<file path="src/rtl/pwm_status_tx.sv">
// Snapshots live per-channel PWM settings and streams them back to the host
// as 5-word status frames (one per channel) on the UDP transmit AXI-Stream.
module pwm_status_tx #(
  parameter int unsigned PWM_NUM          = 5,
  parameter logic [7:0]  ID_PWM_STATUS    = 8'd1,
  parameter int unsigned CLK_FREQ         = 100000000,
  parameter int unsigned REPORT_PERIOD_US = 1000
) (
  input  logic                   clk,
  input  logic                   rst,
  input  logic [PWM_NUM*32-1:0]  pwm_frequency,
  input  logic [PWM_NUM*7-1:0]   pwm_duty,
  input  logic [PWM_NUM-1:0]     pwm_en,
  input  logic                   report_req,
  output logic [31:0]            tx_axis_udp_tdata,
  output logic                   tx_axis_udp_tvalid,
  input  logic                   tx_axis_udp_tready,
  output logic                   tx_axis_udp_tlast,
  output logic [7:0]             tx_axis_udp_tuser,
  output logic                   busy
);

  localparam int unsigned CYC_PER_US = CLK_FREQ / 32'd1000000;
  localparam int unsigned TC = (REPORT_PERIOD_US == 0) ? 32'd0
                             : CYC_PER_US * REPORT_PERIOD_US - 32'd1;

  typedef enum logic [2:0] {S_IDLE, S_LOAD, S_SEND, S_NEXT, S_DONE} state_t;

  state_t      state_q, state_d;
  logic [31:0] tmr_q, tmr_d;
  logic [7:0]  ch_q, ch_d;
  logic [2:0]  w_q, w_d;
  logic [31:0] freq_q, freq_d;
  logic [6:0]  duty_q, duty_d;
  logic        en_q, en_d;
  logic        pend_q, pend_d;
  logic        retrig_q, retrig_d;
  logic [31:0] tdata_q, tdata_d;
  logic        tvalid_q, tvalid_d;
  logic        tlast_q, tlast_d;
  logic [7:0]  tuser_q, tuser_d;
  logic        busy_q, busy_d;

  logic        tick, trig;
  logic [31:0] ld_freq;
  logic [6:0]  ld_duty;
  logic        ld_en;
  logic [2:0]  w_nx;

  function automatic logic [31:0] word_of(input logic [2:0] w, input logic [7:0] ch,
                                          input logic [31:0] f, input logic [6:0] d,
                                          input logic e);
    case (w)
      3'd0:    word_of = {24'b0, ch};
      3'd1:    word_of = f;
      3'd2:    word_of = {25'b0, d};
      3'd3:    word_of = 32'b0;
      default: word_of = {31'b0, e};
    endcase
  endfunction

  // Free-running report timer; never stalled by bursts or backpressure.
  always_comb begin
    tick  = (REPORT_PERIOD_US != 0) && (tmr_q == TC);
    tmr_d = (REPORT_PERIOD_US == 0 || tick) ? 32'd0 : tmr_q + 32'd1;
    trig  = tick | report_req;
  end

  always_comb begin
    ld_freq = '0;
    ld_duty = '0;
    ld_en   = 1'b0;
    for (int i = 0; i < PWM_NUM; i++) begin
      if (ch_q == 8'(i)) begin
        ld_freq = pwm_frequency[32*i +: 32];
        ld_duty = pwm_duty[7*i +: 7];
        ld_en   = pwm_en[i];
      end
    end
    if (ld_duty > 7'd100) ld_duty = 7'd100;
  end

  always_comb begin
    state_d  = state_q;
    ch_d     = ch_q;
    w_d      = w_q;
    freq_d   = freq_q;
    duty_d   = duty_q;
    en_d     = en_q;
    pend_d   = pend_q;
    retrig_d = retrig_q;
    tdata_d  = tdata_q;
    tvalid_d = tvalid_q;
    tlast_d  = tlast_q;
    tuser_d  = tuser_q;
    busy_d   = busy_q;
    w_nx     = w_q + 3'd1;

    // Triggers arriving mid-burst collapse into a single pending burst.
    if (trig && state_q != S_IDLE && state_q != S_DONE) pend_d = 1'b1;

    case (state_q)
      S_IDLE: begin
        retrig_d = 1'b0;
        if (trig || retrig_q) begin
          state_d = S_LOAD;
          ch_d    = 8'd0;
        end
      end
      S_LOAD: begin
        freq_d   = ld_freq;
        duty_d   = ld_duty;
        en_d     = ld_en;
        w_d      = 3'd0;
        busy_d   = 1'b1;
        tvalid_d = 1'b1;
        tdata_d  = word_of(3'd0, ch_q, ld_freq, ld_duty, ld_en);
        tlast_d  = 1'b0;
        tuser_d  = ID_PWM_STATUS;
        state_d  = S_SEND;
      end
      S_SEND: begin
        if (tvalid_q && tx_axis_udp_tready) begin
          if (w_q == 3'd4) begin
            tvalid_d = 1'b0;
            tdata_d  = '0;
            tlast_d  = 1'b0;
            tuser_d  = '0;
            state_d  = S_NEXT;
          end else begin
            w_d     = w_nx;
            tdata_d = word_of(w_nx, ch_q, freq_q, duty_q, en_q);
            tlast_d = (w_nx == 3'd4);
          end
        end
      end
      S_NEXT: begin
        if (ch_q == 8'(PWM_NUM - 1)) begin
          state_d = S_DONE;
        end else begin
          ch_d    = ch_q + 8'd1;
          state_d = S_LOAD;
        end
      end
      S_DONE: begin
        busy_d   = 1'b0;
        retrig_d = pend_q | trig;
        pend_d   = 1'b0;
        state_d  = S_IDLE;
      end
      default: state_d = S_IDLE;
    endcase
  end

  always_ff @(posedge clk or posedge rst) begin
    if (rst) begin
      state_q  <= S_IDLE;
      tmr_q    <= '0;
      ch_q     <= '0;
      w_q      <= '0;
      freq_q   <= '0;
      duty_q   <= '0;
      en_q     <= 1'b0;
      pend_q   <= 1'b0;
      retrig_q <= 1'b0;
      tdata_q  <= '0;
      tvalid_q <= 1'b0;
      tlast_q  <= 1'b0;
      tuser_q  <= '0;
      busy_q   <= 1'b0;
    end else begin
      state_q  <= state_d;
      tmr_q    <= tmr_d;
      ch_q     <= ch_d;
      w_q      <= w_d;
      freq_q   <= freq_d;
      duty_q   <= duty_d;
      en_q     <= en_d;
      pend_q   <= pend_d;
      retrig_q <= retrig_d;
      tdata_q  <= tdata_d;
      tvalid_q <= tvalid_d;
      tlast_q  <= tlast_d;
      tuser_q  <= tuser_d;
      busy_q   <= busy_d;
    end
  end

  assign tx_axis_udp_tdata  = tdata_q;
  assign tx_axis_udp_tvalid = tvalid_q;
  assign tx_axis_udp_tlast  = tlast_q;
  assign tx_axis_udp_tuser  = tuser_q;
  assign busy               = busy_q;

endmodule
</file>
<file path="config.mk">
export PLATFORM = asap7
export DESIGN_NAME = pwm_status_tx
export DESIGN_NICKNAME = d
export VERILOG_FILES = /design/src/rtl/pwm_status_tx.sv
export SDC_FILE = /design/constraint.sdc
export NUM_CORES = 1
export LEC_CHECK = 0
export BUFFER_PORTS_ARGS = -buffer_cell BUFx2_ASAP7_75t_R
export CAP_MARGIN = 0
export CORE_ASPECT_RATIO = 0.7
export CORE_MARGIN = 1.2
export CORE_UTILIZATION = 55
export CORNER = TC
export CTS_CLUSTER_SIZE = 20
export DETAILED_ROUTE_END_ITERATION = 10
export PLACE_DENSITY = 0.85
export SLEW_MARGIN = 20
export SYNTH_ARGS = -nofsm -noshare
export SYNTH_HDL_FRONTEND = slang
export SYNTH_SLANG_ARGS = --single-unit
</file>
<file path="constraint.sdc">
# times in ps, capacitances in fF
create_clock -name clk -period 730 [get_ports clk]
set_clock_uncertainty 10 [all_clocks]
set_input_delay 73 -clock clk [delete_from_list [all_inputs] [get_ports clk]]
set_output_delay 73 -clock clk [all_outputs]
set_load 2 [all_outputs]
</file>
### Word level (Yosys, flattened, before mapping)

Cells that the tools add are included.

| storage, ports and cells | value |
|---|---|
| logic and storage cells | 103 |
| bits in registers | 131 |
| input bits | 204 |
| output and inout port bits | 43 |

| cells by class | value |
|---|---|
| equality and inequality tests | 20 |
| $lt $le $gt $ge | 1 |
| multiplexer cells | 45 |
| reductions and logical operators | 18 |
| $add $sub $neg | 3 |
| bitwise operators | 2 |

Operators by type and width:

| operator | count |
|---|---|
| two-way mux 32 bit | 8 |
| case mux 32 bit (4 select lines) | 1 |
| case mux 32 bit (2 select lines) | 1 |
| two-way mux 7 bit | 6 |
| adder 32 x 1 -> 32 bit (second input constant) | 1 |
| equality test 32 x 17 -> 1 bit (second input constant) | 1 |
| two-way mux 8 bit | 4 |
| case mux 8 bit (2 select lines) | 2 |
| two-way mux 3 bit | 6 |
| equality test 8 x 2 -> 1 bit (second input constant) | 2 |
| equality test 3 x 2 -> 1 bit (second input constant) | 4 |
| case mux 3 bit (4 select lines) | 1 |
| AND reduction 3 bit | 4 |
| two-way mux 1 bit | 11 |
| inequality test 2 bit (second input constant) | 5 |
| nonzero test 2 bit | 5 |
| equality test 3 bit (second input constant) | 3 |
| adder 8 x 1 -> 8 bit (second input constant) | 1 |
| equality test 8 x 1 -> 1 bit (second input constant) | 1 |
| equality test 8 x 3 -> 1 bit (second input constant) | 1 |
| zero test 8 bit | 1 |
| case mux 1 bit (2 select lines) | 4 |
| > comparator 7 bit (second input constant) | 1 |
| equality test 3 x 1 -> 1 bit (second input constant) | 2 |
| 9 further kinds | 13 |

### Logic depth before layout (Yosys ltp)

Gate-level depths: netlist of the first run.

| depth | value |
|---|---|
| depth in word-level cells | 8 |
| gate-level depth with buffers | 9 |

### Worst setup path before layout of the first run

OpenSTA, ideal clock, no wires.

| path | value |
|---|---|
| path type | reg-to-reg |
| start point | register tmr_q[0] |
| end point | register tmr_q[28] |
| library setup time | 18.9 ps |
| arrival time | 414.4 ps |
| period minus slack after synthesis | 443.3 ps |
| buffers on the path | 2 |
| cell stages (with the launch flop) | 10 |
| path slack | 286.7 ps |
| cells stage by stage | DFFASRHQNx1 > OR5x1 > OR5x1 > BUFx3 > OR3x1 > OR3x1 > OR3x1 > BUFx3 > OR4x1 > XOR2x2 |

| between the ends | value |
|---|---|
| longest elaborated chain between the ends | 2 |

RTL lines:

| item | line | RTL |
|---|---|---|
| start, declared | 30 | `logic [31:0] tmr_q, tmr_d;` |
| start signal, assigned | 173 | `tmr_q <= tmr_d;` |
| adder 32 x 1 -> 32 bit or equality test 32 x 17 -> 1 bit (tied branches) | 65, 64 |  |
| two-way mux 32 bit * | 65 | `tmr_d = (REPORT_PERIOD_US == 0 \|\| tick) ? 32'd0 : tmr_q + 32'd1;` |
| named net tmr_d[28] | 30 |  |

The timed path passes the listed nets; every way through them passes the cells marked *.
A chain may end at the register's enable or synchronous reset.

### Final worst setup path of the first run

| path | value |
|---|---|
| start point | register tmr_q[0] |
| end point | register tmr_q[31] |

The elaborated chain is that of the path after synthesis.

==> results of run 1 <==
## sequential cells by signal, indices dropped and copies added (netlist names), 3 cells and up
name	cells
freq_q	32
w_q	3
tx_axis_udp_tdata	32
tmr_q	32
state_q	3
duty_q	7
ch_q	8
## synth_stat cells, drive strengths merged
cell type  number  area (µm²)
AND2           28        2.45
XNOR2           2       0.321
AND5            2       0.233
INV            56        2.45
AOI211          2       0.350
OR2            14        1.22
AND4           16        1.63
OAI21          22        2.57
OAI22          26        3.79
NOR2            6       0.525
OR3            25        2.19
AO222          15        2.62
AOI21           3       0.350
AND3           22        1.92
OA22            1       0.146
AO22            8        1.05
BUF            52        3.82
AO31            1       0.233
OR5             3       0.350
AO32           21        2.45
DFFASRHQN     123        46.6
OR4            11        1.12
OA211           2       0.233
XOR2           20        3.21
TIEHI           1      0.0437
TIELO           1      0.0437
NAND3           1       0.160
OA21           65        6.63
NAND2          49        4.29
AO221          34        4.96
AO21           39        3.41
## worst max path at each step
| stage | start | end | cells past startpoint |
|---|---|---|---|
| CTS | ch_q[0]$_DFFE_PP0P_ | duty_q[0]$_DFFE_PP0P_ | 8 |
| global placement | ch_q[0]$_DFFE_PP0P_ | duty_q[0]$_DFFE_PP0P_ | 7 |
| floorplan | tmr_q[0]$_DFF_PP0_ | tmr_q[28]$_DFF_PP0_ | 9 |
| finish | tmr_q[0]$_DFF_PP0_ | tmr_q[31]$_DFF_PP0_ | 7 |
| global route | tmr_q[0]$_DFF_PP0_ | tmr_q[31]$_DFF_PP0_ | 7 |
| detailed placement | ch_q[0]$_DFFE_PP0P_ | duty_q[0]$_DFFE_PP0P_ | 8 |
## metrics by stage
step	hold slack, ps	area, µm²	total power, mW
finish	15.2	129	1.15
global route	11.9	129	1.19
CTS	12.7	129	1.14
detailed placement	46.8	123	0.924
global placement	46.9	123	0.917
floorplan	44.4	107	0.828
## logic make-up (layout without fill, tap and decap cells)
logic type / count (synthesis) / after routing / share of synthesized area, %
AO/OA/AOI/OAI: 239 / 239 / 28.4
AND/OR/NAND/NOR: 177 / 177 / 15.9
flip-flops: 123 / 123 / 46.0
buffers and inverters: 108 / 335 / 6.18
XOR/XNOR: 22 / 22 / 3.48
other: 2 / 130 / 0.0863
## cell usage in the layout, fill, tap and decap left out, types with 2 or more instances in the layout
master	synthesis	layout
OR3x1	25	25
TIEHIx1	1	123
TIELOx1	1	7
AO21x1	39	38
XOR2x2	20	20
DFFASRHQNx1	123	123
NOR2x1	6	6
BUFx6f	0	5
AND3x1	22	22
INVx3	0	5
NAND2x1	49	49
AO221x1	34	34
INVx4	0	3
OR5x1	3	3
XNOR2x2	2	2
BUFx2	50	240
OA211x2	2	2
OAI21x1	22	22
AOI21x1	3	3
AOI211x1	2	2
OR4x1	11	11
OAI22x1	26	26
AO32x1	21	21
AND5x1	2	2
AND4x1	16	16
AO222x2	15	15
BUFx10	0	19
INVx1	56	55
OR2x2	14	14
AO22x1	8	8
AND2x2	28	28
BUFx3	2	3
BUFx8	0	3
OA21x2	65	65
## layout make-up
class	instances	area, µm²
Clock buffer	24	4.58
Timing Repair Buffer	247	18.4
Tap cell	82	2.39
Fill cell	936	49.5
Sequential cell	123	46.6
Inverter	56	2.48
Clock inverter	8	0.656
Multi-Input combinational cell	438	48.4
Tie cell	130	5.69
## routing by layer
metal,track usage (%),wire [µm],vias to the layer above
M7,0,0,-
M6,0,0,0
M5,4.44,163,2
M4,5.79,463,182
M3,20.1,1070,882
M2,28.8,856,4379
M1,-,-,3019
## power breakdown
part	total [mW]	internal [mW]	switching, mW	leakage [nW]
Clock	0.215	0.132	0.0828	7.48
Sequential	0.335	0.270	0.0648	20.0
Combinational	0.601	0.304	0.296	64.5
Total	1.15	0.706	0.444	92.0
## critical path, stage by stage (launching register included)
cell and delay [ps]:
DFFASRHQNx1 76, OR5x1 64, OR5x1 76, OR3x1 53
OR3x1 42, OR3x1 55, OR4x1 48, XOR2x2 35
==> metrics, run 1 <==
layout cell share with drive strength beyond 1 41.8%; vias per cell 7.64; Slew @ Worst Pin 240 ps; Hold Crit Class primary input to flip-flop; register bit total from synthesis 123; Clock Path Buffers 2; hold violation count in the final report 0; 1st-iter DRT viols 328; pre-CTS setup slack 236 ps; synthesized area per cell 0.151 µm²; first-pass GRT wire length 3.93 mm; FF-to-FF setup slack 249 ps; MaxCap Viol Count 0; boundary pin count 247; crit-path max FO 8; Setup Total Neg Slack 0 ps; Placer Congestion 0.562; critical path type flip-flop to flip-flop; total congestion overflow 0; CTS root buf BUFx4; Die Width 18.6 µm; nature of the critical path endpoint flip-flop; DPL Wire Length 1.96 mm; period utilization 65.9%; Tmin final 481 ps; sequential share of the synthesized area 46.0%; clock sink count 123; die area 256 µm²; chip height 13.8 µm; Slew Limit Fails 0; cts hold-fix bufs 0; synth unique cells 32; FP Rows 41; # H-tree levels 4; post-cts gate resize count 0; synthesized area 101 µm²; CTS tree done; Area growth, synth to finish 27.5%; largest net degree at the start of global routing 77; drt wl/cell 2.31 µm; 1st-pass router iterations 4; Hold Path Origin tx_axis_udp_tready; Worst Reg-to-Reg Cells 7; setup violators final 0; f_max 2.08 GHz; synth warn 1; slew margin rel. 25.0%; # Post-CTS Setup Buffers 0; # diodes 0; Skew-Pair Late Insertion Delay 83 ps; FF-to-FF End tmr_q[31]$_DFF_PP0_; Routed Antenna Nets 0; Syn Inst Count 671; Final #Nets 1217; TritonCTS buffer count 17; Final WS setup 249 ps; CTS clock-pin slew for the worst setup and hold paths 14 ps; PortBufs 239; GRT Resource Usage Total 11.8%; WP data arrival 535 ps; routed vias 8464; Critical Path RT 784 ps; total core area 179 µm²; LEAKAGE 92.0 nW; Final Util 72.3%; VDD IR-drop max 5.19 mV; status complete, no violations; RSZ-0062 raised after global routing false; Residual DRC 0; Post-Place Cells 1072; worst hold path endpoint tx_axis_udp_tuser[0]$_DFFE_PP0P_; vias in the first global route 7530; Detailed Route WL 2.55 mm; Hold Path Stages 3; Initial Util 56.7%; pwr/cell area 8900 nW/µm²; Layout Cells excl Fill 1108; critical path startpoint category flip-flop; reg2reg start tmr_q[0]$_DFF_PP0_
No activity file was read; power rests on OpenSTA's default activity.
==> run 2, diff against run 1 <==
Settings changed: CORE_UTILIZATION 55 to 48, PLACE_DENSITY 0.85 to 0.79.
Clock period 730 ps to 410 ps, I/O delays scaled along.
==> metrics, run 2 (same netlist as run 1, synthesis figures left out) <==
f_max 2.52 GHz (was 2.08 GHz); period utilization 96.6% (was 65.9%); layout cell share with drive strength beyond 1 45.9% (was 41.8%); clock sink count 123 (unchanged); Skew-Pair Late Insertion Delay 84 ps (was 83 ps); # H-tree levels 4 (unchanged); critical path startpoint category flip-flop (unchanged); Initial Util 49.4% (was 56.7%); WP data arrival 449 ps (was 535 ps); slew margin rel. 52.9% (was 25.0%); Final #Nets 1295 (was 1217); vias per cell 7.46 (was 7.64); Detailed Route WL 2.69 mm (was 2.55 mm); first-pass GRT wire length 4.09 mm (was 3.93 mm); PortBufs 239 (unchanged); die area 288 µm² (was 256 µm²); FP Rows 44 (was 41); commonest non-fill, non-tap cell in the layout BUFx2 (unchanged); Tmin final 396 ps (was 481 ps); Final Util 66.0% (was 72.3%); critical path's largest stage delay 68 ps (was 76 ps); Critical Path RT 463 ps (was 784 ps); post-cts gate resize count 0 (unchanged); Most common cell on crit path OR3x1 (unchanged); Routed Antenna Nets 0 (unchanged); pwr/cell area 15500 nW/µm² (was 8900 nW/µm²); FF-to-FF setup slack 14 ps (was 249 ps); LEAKAGE 99.7 nW (was 92.0 nW); chip height 14.6 µm (was 13.8 µm); Clock Path Buffers 2 (unchanged); status complete, no violations (unchanged); most frequent cells in the layout BUFx2, DFFASRHQNx1, TIEHIx1 (unchanged); Slew Limit Fails 0 (unchanged); routed vias 8882 (was 8464); total congestion overflow 0 (unchanged); hold_ws 4.33 ps (was 15.2 ps); 1st-pass router iterations 4 (unchanged); WL M2 941 µm (was 856 µm); GRT Resource Usage Total 11.1% (was 11.8%); MaxCap Viol Count 0 (unchanged); boundary pin count 247 (unchanged); WL M3 1.11 mm (was 1.07 mm); CTS tree done (unchanged); WL M4 455 µm (was 463 µm); Die Width 19.8 µm (was 18.6 µm); Area growth, synth to finish 33.6% (was 27.5%); nature of the critical path endpoint flip-flop (unchanged); hold violation count in the final report 0 (unchanged); Layout Cells excl Fill 1191 (was 1108); fillcell total 1047 (was 936); CTS root buf BUFx4 (unchanged); Residual DRC 0 (unchanged); drt wl/cell 2.26 µm (was 2.31 µm); Slew @ Worst Pin 151 ps (was 240 ps); crit-path max FO 6 (was 8); Cell Chain, Critical Path OR5x1, OR5x1, OR3x1, OR3x1, OR3x1, OR4x1, XOR2x2 (unchanged); critical path type flip-flop to flip-flop (unchanged); total core area 205 µm² (was 179 µm²); CTS clock-pin slew for the worst setup and hold paths 16 ps (was 14 ps); VDD IR-drop max 4.96 mV (was 5.19 mV); Placer Congestion 0.601 (was 0.562); vias in the first global route 7850 (was 7530); largest net degree at the start of global routing 71 (was 77); Post-Place Cells 1105 (was 1072); # diodes 0 (unchanged); setup violators final 0 (unchanged); TritonCTS buffer count 17 (unchanged); slowest CP cell DFFASRHQNx1 (unchanged); RSZ-0062 raised after global routing false (unchanged); Hold Crit Class primary input to flip-flop (unchanged); DPL Wire Length 2.08 mm (was 1.96 mm); 1st-iter DRT viols 442 (was 328)
[run 2: cell count changes in the layout (fill, tap and decap cells not counted), moves of 2 or more]
cell	change
BUFx2	+54
BUFx8	-3
INVx5	+2
BUFx3	+25
INVx3	-3
BUFx6f	-2
[run 2: final cells by class]
cell class,count,area (µm²),area share (%)
Clock buffer,21,4.18,3.09
Clock inverter,10,1.17,0.861
Inverter,56,2.48,1.83
Multi-Input combinational cell,438,48.4,35.8
Sequential cell,123,46.6,34.4
Tap cell,88,2.57,1.89
Tie cell,130,5.69,4.20
Timing Repair Buffer,325,24.3,18.0
[run 2: final timing paths]
path	start	endpoint	depth (start not counted)
worst max-delay path	tmr_q[3]$_DFF_PP0_	tmr_q[28]$_DFF_PP0_	7
worst min-delay path	pwm_duty[33]	duty_q[5]$_DFFE_PP0P_	3
worst max register to register	tmr_q[3]$_DFF_PP0_	tmr_q[28]$_DFF_PP0_	7
worst min register to register	freq_q[17]$_DFFE_PP0P_	tx_axis_udp_tdata[17]$_DFFE_PP0P_	1
max in group asynchronous	rst	ch_q[0]$_DFFE_PP0P_	5
min in group asynchronous	rst	tx_axis_udp_tdata[8]$_DFFE_PP0P_	5
[run 2: critical path, delay by kind of cell (launching register included)]
kind                      cells  cell delay [ps]
xor gates and xnor gates      1               34
DFF                           1               68
and+or+nand+nor               6              262
[run 2: power breakdown]
group	switching, mW	internal [mW]	total, mW	leakage, nW
sequential	0.111	0.480	0.591	20.0
clock	0.158	0.224	0.382	7.42
combinational	0.547	0.583	1.13	72.2
total	0.816	1.29	2.10	99.7
[run 2: metal layers]
metal | share of wire [%] | track usage (%)
M7 | 0 | 0
M6 | 0 | 0
M5 | 7.1 | 4.43
M4 | 17 | 4.88
M3 | 41 | 18.8
M2 | 35 | 27.2
[run 2: repair_timing]
item / 4_1_cts / 5_1_grt
setup buffers: 0 / 0
endpoints found under the hold margin: 54 / 0
hold buffers: 55 / 0
[run 2: per-stage QoR]
step                      setup slack [ps]  cell area (µm²)  TNS [ps]  power (mW)
after floorplan                      -33.2              107      -133        1.47
after global placement                25.7              126         0        1.66
after detailed placement              22.0              126         0        1.67
after CTS                             15.7              135         0        2.10
after global routing                  1.22              135         0        2.17
final                                 13.9              135         0        2.10
==> run 3, diff against run 2 <==
Settings changed: CORE_MARGIN 1.2 to default.
==> metrics, run 3 (same netlist as run 1, synthesis figures left out) <==
slew margin rel. 45.5% (was 52.9%); first-pass GRT wire length 4.01 mm (was 4.09 mm); total congestion overflow 0 (unchanged); commonest non-fill, non-tap cell in the layout BUFx2 (unchanged); period utilization 97.4% (was 96.6%); CTS tree done (unchanged); Skew-Pair Late Insertion Delay 85 ps (was 84 ps); GRT Resource Usage Total 11.6% (was 11.1%); Most common cell on crit path OR3x1 (unchanged); # diodes 0 (unchanged); slowest CP cell DFFASRHQNx1 (unchanged); vias in the first global route 7990 (was 7850); fillcell total 1008 (was 1047); status complete, no violations (unchanged); Area after DPL 126 µm² (about the same); Hold Path Stages 5 (was 3); layout cell share with drive strength beyond 1 46.1% (was 45.9%); setup violators final 0 (unchanged); critical path startpoint category flip-flop (unchanged); Final #Nets 1296 (was 1295); f_max 2.50 GHz (was 2.52 GHz); TritonCTS buffer count 17 (unchanged); die area 274 µm² (was 288 µm²); PortBufs 239 (unchanged); critical path type flip-flop to flip-flop (unchanged); critical path depth 7 (unchanged); pwr/cell area 15400 nW/µm² (was 15500 nW/µm²); routed vias 8786 (was 8882); Detailed Route WL 2.66 mm (was 2.69 mm); multi-input gate area in the final layout 48.4 µm² (about the same); Worst Reg-to-Reg Cells 7 (unchanged); Final Util 66.1% (was 66.0%); Placer Congestion 0.600 (was 0.601); Die Width 19.4 µm (was 19.8 µm); hold violation count in the final report 0 (unchanged); Residual DRC 0 (unchanged); 1st-pass router iterations 4 (unchanged); Worst path top cell family by delay simple AND/OR/NAND/NOR gates (unchanged); chip height 14.2 µm (was 14.6 µm); WP data arrival 453 ps (was 449 ps); drt wl/cell 2.23 µm (was 2.26 µm); Setup Total Neg Slack 0 ps (unchanged); Cell Chain, Critical Path OR3x1, OR4x1, OR3x1, OR3x1, OR3x2, OR4x1, XOR2x2 (was OR5x1, OR5x1, OR3x1, OR3x1, OR3x1, OR4x1, XOR2x2); crit-path max FO 8 (was 6); MaxCap Viol Count 0 (unchanged); VDD IR-drop max 5.03 mV (was 4.96 mV); Tmin final 399 ps (was 396 ps); CTS clock-pin slew for the worst setup and hold paths 15 ps (was 16 ps); clock sink count 123 (unchanged); nature of the critical path endpoint flip-flop (unchanged); boundary pin count 247 (unchanged); Initial Util 49.2% (was 49.4%); critical path's largest stage delay 74 ps (was 68 ps); 1st-iter DRT viols 313 (was 442); DPL Wire Length 2.04 mm (was 2.08 mm); fin area 136 µm² (was 135 µm²); Routed Antenna Nets 0 (unchanged); RSZ-0062 raised after global routing false (unchanged); LEAKAGE 100 nW (was 99.7 nW); Hold Crit Class primary input to flip-flop (unchanged); sequential cell area 46.6 µm² (unchanged); most frequent cells in the layout BUFx2, DFFASRHQNx1, TIEHIx1 (unchanged); worst path bufs/invs 0 (unchanged); Slew Limit Fails 0 (unchanged); vias per cell 7.36 (was 7.46); # H-tree levels 4 (unchanged); total core area 206 µm² (was 205 µm²); FP Rows 44 (unchanged); Clock Path Buffers 2 (unchanged); hold_ws 3.04 ps (was 4.33 ps); CTS root buf BUFx4 (unchanged); Critical Path RT 464 ps (was 463 ps); # Post-CTS Setup Buffers 0 (unchanged); Slew @ Worst Pin 174 ps (was 151 ps); largest net degree at the start of global routing 72 (was 71); Area growth, synth to finish 34.2% (was 33.6%)
[run 3: cell types whose count changed in the layout (fill, tap and decap cells not counted), sizes merged]
cell     delta
BUF         -1
INV         +1
CKINVDC     +2
[run 3: worst paths after layout]
path	startpoint	to	slack, ps
min in group asynchronous	rst	tx_axis_udp_tdata[31]$_DFFE_PP0P_	13
min	pwm_duty[31]	duty_q[3]$_DFFE_PP0P_	3
max	tmr_q[10]$_DFF_PP0_	tmr_q[28]$_DFF_PP0_	11
max in group asynchronous	rst	ch_q[4]$_DFFE_PP0P_	244
min reg2reg	freq_q[26]$_DFFE_PP0P_	tx_axis_udp_tdata[26]$_DFFE_PP0P_	44
max reg2reg	tmr_q[10]$_DFF_PP0_	tmr_q[28]$_DFF_PP0_	11
[run 3: layout make-up]
class | count | share of cell area [%]
clock buffer | 19 | 2.78
inverter | 56 | 1.82
multi-input combinational | 438 | 35.6
tap | 88 | 1.89
sequential | 123 | 34.3
timing repair buffer | 326 | 18.1
tie | 130 | 4.18
clock inverter | 13 | 1.40
[run 3: layer usage]
| metal | share of wire [%] | GRT usage, % | wire length (µm) | vias up |
|---|---|---|---|---|
| M1 | - | - | - | 3177 |
| M5 | 7.0 | 3.84 | 185 | 3 |
| M6 | 0.038 | 0 | 1 | 0 |
| M3 | 41 | 19.7 | 1090 | 849 |
| M4 | 18 | 6.22 | 487 | 190 |
| M2 | 34 | 28.1 | 893 | 4567 |
| M7 | 0 | 0 | 0 | - |
[run 3: report_power, final]
part	switching (mW)	internal, mW
Combinational	0.552	0.581
Clock	0.168	0.209
Sequential	0.108	0.480
Total	0.828	1.27
[run 3: worst min-delay path: cells and delay by family]
kind                   cells  cell delay (ps)
and+or+nand+nor            3               46
buffers and inverters      1               15
AOI/OAI and AO/OA          1                8
[run 3: per-stage QoR]
stage | cells | total power, mW | setup slack [ps]
global placement | 1105 | 1.67 | 17.8
finish | 1193 | 2.10 | 10.6
floorplan | 799 | 1.47 | -33.2
CTS | 1189 | 2.09 | 7.48
global route | 1193 | 2.17 | 3.00
detailed placement | 1105 | 1.68 | 14.7
[run 3: repair_timing]
item | 4_1_cts | 5_1_grt
setup endpoints to repair | 0 | 3
endpoints found under the hold margin | 89 | 4
hold buffers | 52 | 4
gates resized for setup | 0 | 1
